**src/rtl/rgb_cmp_arbiter.sv**
```systemverilog
// Two-requester round-robin arbiter that captures the winner's operands and
// shows their unsigned comparison on red/green/blue for HOLD_CYCLES cycles.
module rgb_cmp_arbiter #(
  parameter int HOLD_CYCLES = 4
) (
  input  logic       clk,
  input  logic       rst_n,
  input  logic       req0,
  input  logic [1:0] a0,
  input  logic [1:0] b0,
  output logic       ack0,
  input  logic       req1,
  input  logic [1:0] a1,
  input  logic [1:0] b1,
  output logic       ack1,
  output logic       red,
  output logic       green,
  output logic       blue,
  output logic       busy,
  output logic       grant_id
);

  typedef enum logic {IDLE = 1'b0, SHOW = 1'b1} state_e;

  state_e     state_q, state_d;
  logic [7:0] cnt_q, cnt_d;
  logic [1:0] a_q, a_d, b_q, b_d;
  logic       gid_q, gid_d;
  logic       last_q, last_d;
  logic       ack0_q, ack0_d, ack1_q, ack1_d;
  logic       win;

  always_ff @(posedge clk or negedge rst_n) begin
    if (!rst_n) begin
      state_q <= IDLE;
      cnt_q   <= '0;
      a_q     <= '0;
      b_q     <= '0;
      gid_q   <= 1'b0;
      last_q  <= 1'b1;
      ack0_q  <= 1'b0;
      ack1_q  <= 1'b0;
    end else begin
      state_q <= state_d;
      cnt_q   <= cnt_d;
      a_q     <= a_d;
      b_q     <= b_d;
      gid_q   <= gid_d;
      last_q  <= last_d;
      ack0_q  <= ack0_d;
      ack1_q  <= ack1_d;
    end
  end

  // On a tie the port not granted last wins; otherwise the lone requester.
  assign win = (req0 & req1) ? ~last_q : req1;

  always_comb begin
    state_d = state_q;
    cnt_d   = cnt_q;
    a_d     = a_q;
    b_d     = b_q;
    gid_d   = gid_q;
    last_d  = last_q;
    ack0_d  = 1'b0;
    ack1_d  = 1'b0;
    case (state_q)
      IDLE: begin
        if (req0 | req1) begin
          state_d = SHOW;
          a_d     = win ? a1 : a0;
          b_d     = win ? b1 : b0;
          gid_d   = win;
          last_d  = win;
          cnt_d   = 8'(HOLD_CYCLES - 1);
          ack0_d  = ~win;
          ack1_d  = win;
        end
      end
      SHOW: begin
        if (cnt_q == 8'd0) state_d = IDLE;
        else               cnt_d   = cnt_q - 8'd1;
      end
      default: state_d = IDLE;
    endcase
  end

  // Outputs depend only on state and captured registers, never on inputs.
  assign busy     = (state_q == SHOW);
  assign red      = busy && (a_q >  b_q);
  assign green    = busy && (a_q == b_q);
  assign blue     = busy && (a_q <  b_q);
  assign ack0     = ack0_q;
  assign ack1     = ack1_q;
  assign grant_id = gid_q;

endmodule
```
**config.mk**
```make
export PLATFORM = asap7
export DESIGN_NAME = rgb_cmp_arbiter
export DESIGN_NICKNAME = d
export VERILOG_FILES = /design/src/rtl/rgb_cmp_arbiter.sv
export SDC_FILE = /design/constraint.sdc
export NUM_CORES = 1
export LEC_CHECK = 0
export ABC_CLOCK_PERIOD_IN_PS = 245
export BUFFER_PORTS_ARGS = -buffer_cell BUFx3_ASAP7_75t_R
export CAP_MARGIN = 20
export CORE_ASPECT_RATIO = 1.2
export CORE_UTILIZATION = 37
export CORNER = TC
export DETAILED_ROUTE_END_ITERATION = 10
export GPL_ROUTABILITY_DRIVEN = 0
export PLACE_DENSITY = 0.57
export SYNTH_ARGS = -nofsm -noshare
export SYNTH_HDL_FRONTEND = slang
export SYNTH_SLANG_ARGS = --single-unit
export TNS_END_PERCENT = 5
```
**constraint.sdc**
```tcl
# times in ps, capacitances in fF
create_clock -name clk -period 245 [get_ports clk]
set_clock_uncertainty 15 [all_clocks]
set_input_delay 49 -clock clk [delete_from_list [all_inputs] [get_ports clk]]
set_output_delay 49 -clock clk [all_outputs]
set_load 2 [all_outputs]
```
# [Word level (Yosys, flattened, before mapping)]
# Cells that the tools add are included.
[word_totals] input_bits=12 wordCells=38 reg_bits=17 output_inout_bits=7
[classes] eq_ne=3 n_lt_le_gt_ge=2 reduce_logical=6 add_sub_neg=1 n_mux=13 bitwise_logic=5
[ops] cell="8-bit 2-to-1 mux" count=2
[ops] cell="8-bit one-hot mux with 2 select lines" count=1
[ops] cell="8-bit zero test" count=1
[ops] cell="8-bit by 1-bit subtractor with 8-bit output, second input constant" count=1
[ops] cell="1-bit 2-to-1 mux" count=7
[ops] cell="2-bit 2-to-1 mux" count=2
[ops] cell="2-bit != test, second input constant" count=2
[ops] cell="2-bit AND reduction" count=2
[ops] cell="1-bit logical AND" count=3
[ops] cell="1-bit NOT" count=3
[ops] cell="2-bit equality test" count=1
[ops] cell="2-bit greater-than comparator" count=1
[ops] cell="2-bit < comparator" count=1
[ops] cell="1-bit one-hot mux with 2 select lines" count=1
[ops] cell="1-bit bitwise AND" count=1
[ops] cell="1-bit bitwise OR" count=1

# [Longest topological paths before layout]
# Gate-level depths: netlist (run 1).
[depth] ltp_word=5 mapped_depth=5 depth_no_buf=4

# [Least setup slack after synthesis (run 1)]
# No wires, ideal clock.
[synth_path] path_kind="register to register" startpoint="reg cnt_q[0]" endpoint="reg cnt_q[6]" path_buffers=0 arrival_ps=201.7 path_stages_with_launch=5 required_ps=211.5 synth_period_minus_slack_ps=235.2 setup_slack_ps=9.8 setup_ps=18.5 path_cell_list="DFFASRHQNx1 AND4x2 AND3x4 AND4x1 OR3x2"
[synth_via] elab_chain_cells=3 word_cells_on_any_way=6 classes_between="add/sub: 1; eq/ne: 1; mux: 2; reduce/logical: 2"
[synth_rtl] element="from (decl)" line="26" rtl="logic [7:0] cnt_q, cnt_d;"
[synth_rtl] element="from (signal assigned)" line="45" rtl="cnt_q <= cnt_d;"
[synth_rtl] element="8-bit by 1-bit subtractor with 8-bit output or 8-bit zero test (tied branches)" line="82, 81"
[synth_rtl] element="8-bit 2-to-1 mux or 2-bit != test (tied branches)"
[synth_rtl] element="8-bit one-hot mux with 2 select lines or 2-bit AND reduction (tied branches)"
# Several ways; a longest one is shown, not always the timed one. The select of a mux whose other input is x is not followed.
# A chain may end at the register's enable or synchronous reset.

# [Worst setup path in the final report (run 1)]
[layout_path] startpoint="reg b_q[0]" endpoint="out blue"
[layout_via] elab_chain_cells=2
[layout_rtl] element="from (decl)" line="27" rtl="logic [1:0] a_q, a_d, b_q, b_d;"
[layout_rtl] element="from (signal assigned)" line="38" rtl="b_q <= '0;"
[layout_rtl] element="from (signal assigned)" line="47" rtl="b_q <= b_d;"
[layout_rtl] element="2-bit < comparator" line="92" rtl="assign blue = busy && (a_q < b_q);"
[layout_rtl] element="1-bit logical AND" line="92"
[layout_rtl] element="to (decl)" line="18" rtl="output logic blue,"
# No other way between the ends.

==> results of run 1 <==
registers in the layout, indices dropped and copies added (netlist names):
name      count
a_q           2
grant_id      1
busy          1
ack1          1
ack0          1
cnt_q         8
b_q           2
last_q        1
cells in the mapped netlist (all sizes together):
cell,instances
BUF,2
TIEHI,1
AND2,2
NOR2,2
OAI21,2
OR3,3
NAND2,6
DFFASRHQN,17
AO222,3
AND4,4
OAI22,1
OA21,5
MAJ,1
NOR3,1
AND3,4
AOI21,1
XOR2,1
AOI22,1
OA211,4
AO32,2
INV,18
AO21,7
critical path, cell delays in order (launching register included):
cell	delay (ps)
DFFASRHQNx1	70
INVx1	19
OA211x2	39
OA21x2	25
BUFx6f	17
metal layers:
| layer | track usage (%) | vias to the layer above |
|---|---|---|
| M1 | - | 383 |
| M2 | 10.93 | 538 |
| M3 | 9.003 | 36 |
| M4 | 1.947 | 12 |
| M5 | 2.348 | 0 |
| M6 | 0 | 0 |
| M7 | 0 | - |
where the power goes:
part / switching, W / total [W] / internal [W]
Clock: 0.0000246 / 0.0000412 / 0.0000167
Combinational: 0.000115 / 0.000254 / 0.000138
Sequential: 0.0000232 / 0.000141 / 0.000118
Total: 0.000163 / 0.000436 / 0.000273
repair_timing:
| item | 4_1_cts | 5_1_grt |
|---|---|---|
| setup buffers | 3 | 1 |
| setup endpoints to repair | 4 | 3 |
| hold buffers | 1 | 1 |
| hold endpoints to repair | 17 | 8 |
| gates resized for setup | 0 | 2 |
| pin swaps | 2 | 0 |
cells by family after synthesis:
group | Yosys count | synth area share [%]
simple gates | 22 | 16.97
flops | 17 | 49.66
compound gates | 26 | 23.15
fa+ha+maj | 1 | 1.011
other cells | 1 | 0.3371
buf+inv | 20 | 7.640
xor+xnor | 1 | 1.236
worst paths after layout:
kind | from | endpoint | slack, ps | cells after the start
max | b_q[0]$_DFFE_PN0P_ | blue | -33 | 4
min | b0[1] | b_q[1]$_DFFE_PN0P_ | 11 | 2
max reg2reg | busy$_DFF_PN0_ | cnt_q[2]$_DFFE_PN0P_ | 13 | 5
min reg2reg | cnt_q[3]$_DFFE_PN0P_ | cnt_q[3]$_DFFE_PN0P_ | 41 | 1
max in group asynchronous | rst_n | last_q$_DFFE_PN1P_ | 162 | 3
min in group asynchronous | rst_n | cnt_q[5]$_DFFE_PN0P_ | 15 | 3
through the flow:
stage / utilization, % / setup WS [ps] / cell area (sq um) / TNS, ps / power [W]
final: 53.58 / -32.54 / 17.79 / -87.08 / 0.0004361
after global placement: 50.99 / 13.76 / 16.93 / 0 / 0.0003775
after global routing: 53.58 / -40.11 / 17.79 / -112.5 / 0.0004531
after floorplan: - / 9.803 / 13.68 / 0 / 0.0003203
after CTS: 52.88 / -33.79 / 17.55 / -98.96 / 0.0004297
after detailed placement: 50.99 / 13.40 / 16.93 / 0 / 0.0003791
area by class of cell:
type	instances	area [sq um]	share of cell area, %
sequential	17	6.444	36.23
multi-input combinational	50	5.497	30.90
timing repair buffer	30	2.654	14.92
tap	46	1.341	7.541
inverter	18	0.8165	4.590
tie	17	0.7436	4.180
clock buffer	4	0.2916	1.639
==> out/metrics.yaml, run 1 <==
run_status:
  status: "complete, but fails checks"
  violations: "negative setup slack"
detailed_routing:
  ant_nets: 0
  dr.first_iter.drc_count: 26
  avgRoutedWirePerCell_microns: 1.280
  m4_length_microns: 16
  drc_errors: 0
  drt_wl_total_microns: 233
  vias_per_cell: 5.324
  num_vias: 969
  m2_length_microns: 94
  top_layer_used: "M5"
  first_pass_iters: 2
  m3_length_microns: 107
floorplanning:
  die_area_sq_um: 62.85
  fp.dieH_microns: 8.487
  start_util_pct: 39.09
  die_x_microns: 7.406
  io_pins: 19
  core_area_sq_um: 33.20
  num_rows: 23
global_route:
  track_usage_pct: 4.908
  first_global_vias: 926
  grt_pass1_wl_microns: 379
  grt_max_degree: 18
  overflow: 0
timing:
  fmax_mhz: 3603
  period_needed_ps: 277.5
  postLayoutSetupSlackWorst_ps: -32.54
  period_share_pct: 113.3
  tightest_slew_ps: 55.41
  drv_slew: 0
  rsz0062_at_grt: "yes"
  hold_viol_final: 0
  hold_ws_ps: 11.17
  setup_viol: 3
  slew_headroom_pct: 82.69
layout:
  final_common_cell: "BUFx3"
  syn2layout_area_growth_pct: 37.08
  layout-drive-gt1-share_pct: 41.18
  layout_common_cells: "BUFx3, DFFASRHQNx1, TIEHIx1"
  fill_cells: 182
  final_nets: 149
  n_antenna_cell: 0
  fin_cells: 182
clocking:
  cts_tree: "built"
  clock_latency_ps: 44
  clock_sinks: 17
  path_clk_slew_ps: 28
  htreeDepth: 1
  clockRootBuffer: "BUFx2"
  numCtsBuffers: 3
  cts_max_path_buffers: 2
placed_design:
  dp_hpwl_microns: 182.7
  io_buffers: 18
  dp_cells: 172
setup_path:
  arrival_ps: 214
  cp_max_fo: 3
  crit_required_ps: 181
  startpoint_type: "flop"
  cp-end-kind: "output port"
  crit_type: "reg -> out"
synthesis:
  synth_seq_cells: 17
  yosys_warnings: 1
  syn_area_sq_um: 12.98
  synthCells: 88
  synth_top_area_share_pct: 49.66
  seq_area_frac_synth_pct: 49.66
  syn_avg_cell_area_sq_um: 0.1475
  yosysTopAreaCell: "DFFASRHQNx1"
  synth.distinct_cells: 28
  synth_area_leaders: "DFFASRHQNx1, INVx1, AO21x1"
pwr:
  ir_drop_uv: 13100
  p_per_area_nw_per_um2: 24520
  leakage_nw: 12.19
run:
  max_cap_viol_count: 0
worst_hold_path:
  min_path_type: "in -> reg"
Power figures use the tool's default switching activity.
==> run 2, diff against run 1 <==
Settings changed: ABC_CLOCK_PERIOD_IN_PS 245 to 280, GPL_TIMING_DRIVEN set to 1.
Clock period 245 ps to 280 ps, I/O delays scaled along.
==> run 2 against run 1 <==
  * The flow now finishes without violations
  * Hold slack lost 4.5 ps
  * Sequential share of layout area fell by 0.15 points
  * Non-clock buffer count is 1 lower
==> out/metrics.yaml, run 2 (synthesis gave the netlist of run 1 again) <==
setup_path:
  crit_type: "reg -> out"
  r2r_cells: 4  # -1
  arrival_ps: 208  # -6 ps
  cp_max_fo: 4  # +1
  r2r_end: "cnt_q[2]$_DFFE_PN0P_"
  cp-end-kind: "output port"
  startpoint: "a_q[1]$_DFFE_PN0P_"
  r2r_start: "cnt_q[6]$_DFFE_PN0P_"
  startpoint_type: "flop"
  crit_required_ps: 209  # +28 ps
  crit_end: "green"
  r2r_setup_slack_ps: 44  # +31 ps
pwr:
  p_per_area_nw_per_um2: 22180  # -9.5%
  leakage_nw: 12.21  # +0.13%
  total_power_w: 0.0003961  # -9.2%
  pwr-share-seq_pct: 31.2  # -1.1 points
  swShare_pct: 36.77  # -0.67 points
  p_sw_w: 0.0001457  # -11%
  ir_drop_uv: 12380  # -5.5%
  combPwrFrac_pct: 56.5  # -1.7 points
  p_clk_share_pct: 12.3  # +2.8 points
  p_int_w: 0.0002504  # -8.2%
clocking:
  htreeDepth: 1  # unchanged
  cts_tree: "built"
  clockRootBuffer: "BUFx2"
  numCtsBuffers: 3  # unchanged
  clock_sinks: 17  # unchanged
  cts_max_path_buffers: 2  # unchanged
  path_clk_slew_ps: 31  # +3 ps
  clock_latency_ps: 45  # about the same
layout:
  fill_cells: 197  # +8.2%
  fin_cells: 181  # -0.55%
  final_util_pct: 53.80  # +0.22 points
  layout-drive-gt1-share_pct: 42.22  # +1.0 points
  fin_area_sq_um: 17.86  # +0.41%
  n_antenna_cell: 0  # unchanged
  largest_reg_flops: 8  # unchanged
  final_common_cell: "BUFx3"
  syn2layout_area_growth_pct: 37.64
  final_nets: 148  # -0.67%
  max_flop_register: "cnt_q"
  layout_common_cells: "BUFx3, DFFASRHQNx1, TIEHIx1"
  reg_top3: "cnt_q x8, a_q x2, b_q x2"
placed_design:
  io_buffers: 18  # unchanged
  place_area_sq_um: 16.84  # -0.52%
  dp_hpwl_microns: 184.4  # +0.93%
  dp_cells: 171  # -0.58%
global_route:
  grt_max_degree: 18  # unchanged
  first_global_vias: 925  # -0.11%
  track_usage_pct: 4.875  # -0.033 points
  overflow: 0  # unchanged
  grt_pass1_wl_microns: 373  # -1.6%
detailed_routing:
  first_pass_iters: 2  # unchanged
  drt_wl_total_microns: 233  # unchanged
  vias_per_cell: 5.287  # -0.69%
  ant_nets: 0  # unchanged
  drc_errors: 0  # unchanged
  dr.first_iter.drc_count: 40  # +54%
  avgRoutedWirePerCell_microns: 1.287  # +0.55%
  num_vias: 957  # -1.2%
floorplanning:
  core_area_sq_um: 33.20  # unchanged
  io_pins: 19  # unchanged
  num_rows: 23  # unchanged
  fp.dieH_microns: 8.487  # unchanged
  die_area_sq_um: 62.85  # unchanged
  start_util_pct: 39.09  # unchanged
  die_x_microns: 7.406  # unchanged
timing:
  period_share_pct: 99.63
  rsz0062_at_grt: "yes"
  tightest_slew_ps: 55.45  # +0.04135 ps
  fmax_mhz: 3585
  fin_setup_tns_ps: 0  # +87.08 ps
  period_needed_ps: 279.0
  slew_headroom_pct: 82.67  # about the same
  drv_slew: 0  # unchanged
  hold_viol_final: 0  # unchanged
  setup_viol: 0  # -3
run_status:
  status: "finished, final reports clean"
run:
  max_cap_viol_count: 0  # unchanged
worst_hold_path:
  min_path_type: "in -> async"
## run 2: power groups by stage
| stage | Clock, W | Sequential, W | Combinational [W] |
|---|---|---|---|
| global route | 0.0000518 | 0.000125 | 0.000234 |
| detailed placement | 0 | 0.000129 | 0.000203 |
| CTS | 0.0000502 | 0.000123 | 0.000223 |
| finish | 0.0000488 | 0.000124 | 0.000224 |
| global placement | 0 | 0.000128 | 0.000202 |
| floorplan | 0 | 0.000130 | 0.000151 |
## run 2: worst min path at each step
stage,start,endpoint,slack [ps],cells after the start
floorplan,rst_n,last_q$_DFFE_PN1P_,14,0
global placement,cnt_q[3]$_DFFE_PN0P_,cnt_q[3]$_DFFE_PN0P_,43,1
detailed placement,cnt_q[3]$_DFFE_PN0P_,cnt_q[3]$_DFFE_PN0P_,42,1
CTS,rst_n,cnt_q[6]$_DFFE_PN0P_,6,2
global route,rst_n,cnt_q[6]$_DFFE_PN0P_,6,2
finish,rst_n,cnt_q[6]$_DFFE_PN0P_,7,2
## run 2: final cells by class
| class | instances | area [sq um] | share of cell area (%) |
|---|---|---|---|
| sequential | 17 | 6.444 | 36.08 |
| inverter | 18 | 0.8311 | 4.653 |
| timing repair buffer | 29 | 2.522 | 14.12 |
| tap | 46 | 1.341 | 7.510 |
| multi-input combinational | 50 | 5.555 | 31.10 |
| clock buffer | 4 | 0.4228 | 2.367 |
| tie | 17 | 0.7436 | 4.163 |
## run 2: metrics by stage
step | hold slack [ps] | setup slack (ps)
6_report | 6.700 | 1.023
5_1_grt | 6.285 | -7.130
4_1_cts | 6.429 | -0.7273
3_5_place_dp | 42.50 | 42.50
3_3_place_gp | 42.77 | 45.18
2_1_floorplan | 14.33 | 44.80
## run 2: layer usage
metal	track usage [%]	wire, microns	vias to the layer above
M1	-	-	381
M2	10.06	88	519
M3	9.514	112	45
M4	1.947	18	12
M5	2.417	13	0
M6	0	0	0
M7	0	0	-
## run 2: repair_timing
| action | in CTS | in global routing |
|---|---|---|
| hold buffers | 1 | 0 |
| endpoints found under the setup margin | 3 | 3 |
| gates cloned | 0 | 0 |
| setup buffers | 5 | 0 |
| endpoints found under the hold margin | 17 | 0 |
| gates resized for setup | 1 | 2 |
| pin swaps | 0 | 4 |
## run 2: worst max-delay path: stages, from the launching register on
cell and delay [ps]:
DFFASRHQNx1 73, BUFx3 28, NAND2x1 11, AND4x1 31
BUFx3 20
==> run 3, diff against run 2 <==
Settings changed: BUFFER_PORTS_ARGS -buffer_cell BUFx3_ASAP7_75t_R to -buffer_cell BUFx2_ASAP7_75t_R, REMOVE_ABC_BUFFERS set to 1.
==> run 3 against run 2 <==
  * The flow now finishes with violations (negative setup slack)
  * Final area fell by 1.4%
  * Count of clock-buffer cells in the layout did not move
  * Non-clock buffer count rose by 2
==> out/metrics.yaml, run 3 (synthesis gave the netlist of run 1 again) <==
pwr:
  leakage_nw: 11.53  # -5.5%
  total_power_w: 0.0003856  # -2.6%
  p_per_area_nw_per_um2: 21890  # -1.3%
  ir_drop_uv: 11420  # -7.8%
floorplanning:
  start_util_pct: 39.09  # unchanged
  core_area_sq_um: 33.20  # unchanged
  die_area_sq_um: 62.85  # unchanged
  fp.dieH_microns: 8.487  # unchanged
  io_pins: 19  # unchanged
  die_x_microns: 7.406  # unchanged
  num_rows: 23  # unchanged
setup_path:
  path_buf_inv: 2  # unchanged
  r2r_setup_slack_ps: 48  # +5 ps
  startpoint: "a_q[0]$_DFFE_PN0P_"
  cp_max_fo: 3  # -1
  arrival_ps: 211  # +4 ps
  startpoint_type: "flop"
  cp-end-kind: "output port"
  r2r_start: "cnt_q[6]$_DFFE_PN0P_"
  critical_path.max_stage_delay_ps: 71  # -2 ps
  cpLargestDelayFamily: "flip-flops"
  crit_required_ps: 209  # about the same
  cp_slowest_cell: "DFFASRHQNx1"
  crit_type: "reg -> out"
  path_cells: "INVx1 -> NAND2x1 -> MAJx2 -> NOR2x1 -> BUFx3"
timing:
  hold_viol_final: 0  # unchanged
  drv_slew: 0  # unchanged
  postLayoutSetupSlackWorst_ps: -2.479  # -3.502 ps
  period_needed_ps: 282.5  # +3.502 ps
  rsz0062_at_grt: "yes"
  fmax_mhz: 3540  # -1.2%
  setup_viol: 3  # +3
  slew_headroom_pct: 75.27  # -7.4 points
  tightest_slew_ps: 79.14  # +23.69 ps
  period_share_pct: 100.9  # +1.3 points
detailed_routing:
  m2_length_microns: 94  # +6.8%
  dr.first_iter.drc_count: 21  # -48%
  drt_wl_total_microns: 244  # +4.7%
  avgRoutedWirePerCell_microns: 1.333  # +3.6%
  vias_per_cell: 5.208  # -1.5%
  drc_errors: 0  # unchanged
  num_vias: 953  # -0.42%
  ant_nets: 0  # unchanged
  m4_length_microns: 14  # -22%
  first_pass_iters: 2  # unchanged
  m3_length_microns: 117  # +4.5%
run:
  max_cap_viol_count: 0  # unchanged
clocking:
  cts_tree: "built"
  path_clk_slew_ps: 30  # about the same
  numCtsBuffers: 3  # unchanged
  htreeDepth: 1  # unchanged
  clock_sinks: 17  # unchanged
  clockRootBuffer: "BUFx2"
  clock_latency_ps: 45  # about the same
  cts_max_path_buffers: 2  # unchanged
placed_design:
  dp_slack_ps: 42.02  # -0.4795 ps
  dp_hpwl_microns: 188.2  # +2.1%
  io_buffers: 18  # unchanged
layout:
  fill_cells: 189  # -4.1%
  layout_common_cells: "BUFx2, DFFASRHQNx1, TIEHIx1"
  reg_top3: "cnt_q x8, a_q x2, b_q x2"
  largest_reg_flops: 8  # unchanged
  max_flop_register: "cnt_q"
  final_common_cell: "BUFx2"
  final_nets: 150  # +1.4%
  layout-drive-gt1-share_pct: 41.61  # -0.62 points
  n_antenna_cell: 0  # unchanged
  syn2layout_area_growth_pct: 35.73
run_status:
  status: "complete, but fails checks"
  violations: "negative setup slack"
global_route:
  first_global_vias: 920  # -0.54%
  grt_pass1_wl_microns: 400  # +7.2%
  track_usage_pct: 5.166  # +0.29 points
  overflow: 0  # unchanged
  grt_max_degree: 18  # unchanged
worst_hold_path:
  min_path_type: "in -> async"
==> run 3: stage by stage <==
stage	hold WS [ps]	instance area (sq um)	cells	util [%]	setup TNS, ps
after detailed placement	44.37	16.58	171	49.93	0
after CTS	15.00	17.42	181	52.48	-7.989
final	15.02	17.61	183	53.05	-6.115
after floorplan	14.33	13.49	102	-	0
after global placement	43.09	16.58	171	49.93	0
after global routing	14.23	17.61	183	53.05	-35.19
==> run 3: layout make-up <==
type                            count  area [sq um]  share of cell area [%]
Timing Repair Buffer               31         2.479                   14.07
Tap cell                           46         1.341                   7.616
Tie cell                           17        0.7436                   4.222
Sequential cell                    17         6.444                   36.59
Multi-Input combinational cell     50         5.497                   31.21
Inverter                           18        0.8165                   4.636
Clock buffer                        4        0.2916                   1.656
==> run 3: path summary, 6_finish.rpt <==
kind,end,depth (start not counted)
max in group asynchronous,last_q$_DFFE_PN1P_,2
min in group clk,a_q[1]$_DFFE_PN0P_,2
worst min register to register,cnt_q[3]$_DFFE_PN0P_,1
worst min-delay path,cnt_q[7]$_DFFE_PN0P_,2
worst max-delay path,red,5
worst max register to register,cnt_q[2]$_DFFE_PN0P_,4
==> run 3: power by group <==
part,internal [W],switching [W],total (W)
clock network,0.0000146,0.0000224,0.0000369
logic,0.000123,0.000100,0.000223
registers,0.000103,0.0000226,0.000126
==> run 3: timing repair <==
item | CTS | global route
pin swaps | 5 | 1
gates resized for setup | 3 | 1
setup buffers | 5 | 2
endpoints found under the hold margin | 5 | 0
endpoints found under the setup margin | 3 | 3
hold buffers | 1 | 0
==> run 3: metal layers <==
metal	part of all wire [%]	vias to the layer above	global-route usage, %
M3	48	35	10.49
M6	0	0	0
M2	39	520	10.55
M1	-	385	-
M4	5.7	13	1.669
M5	7.0	0	2.555
M7	0	-	0
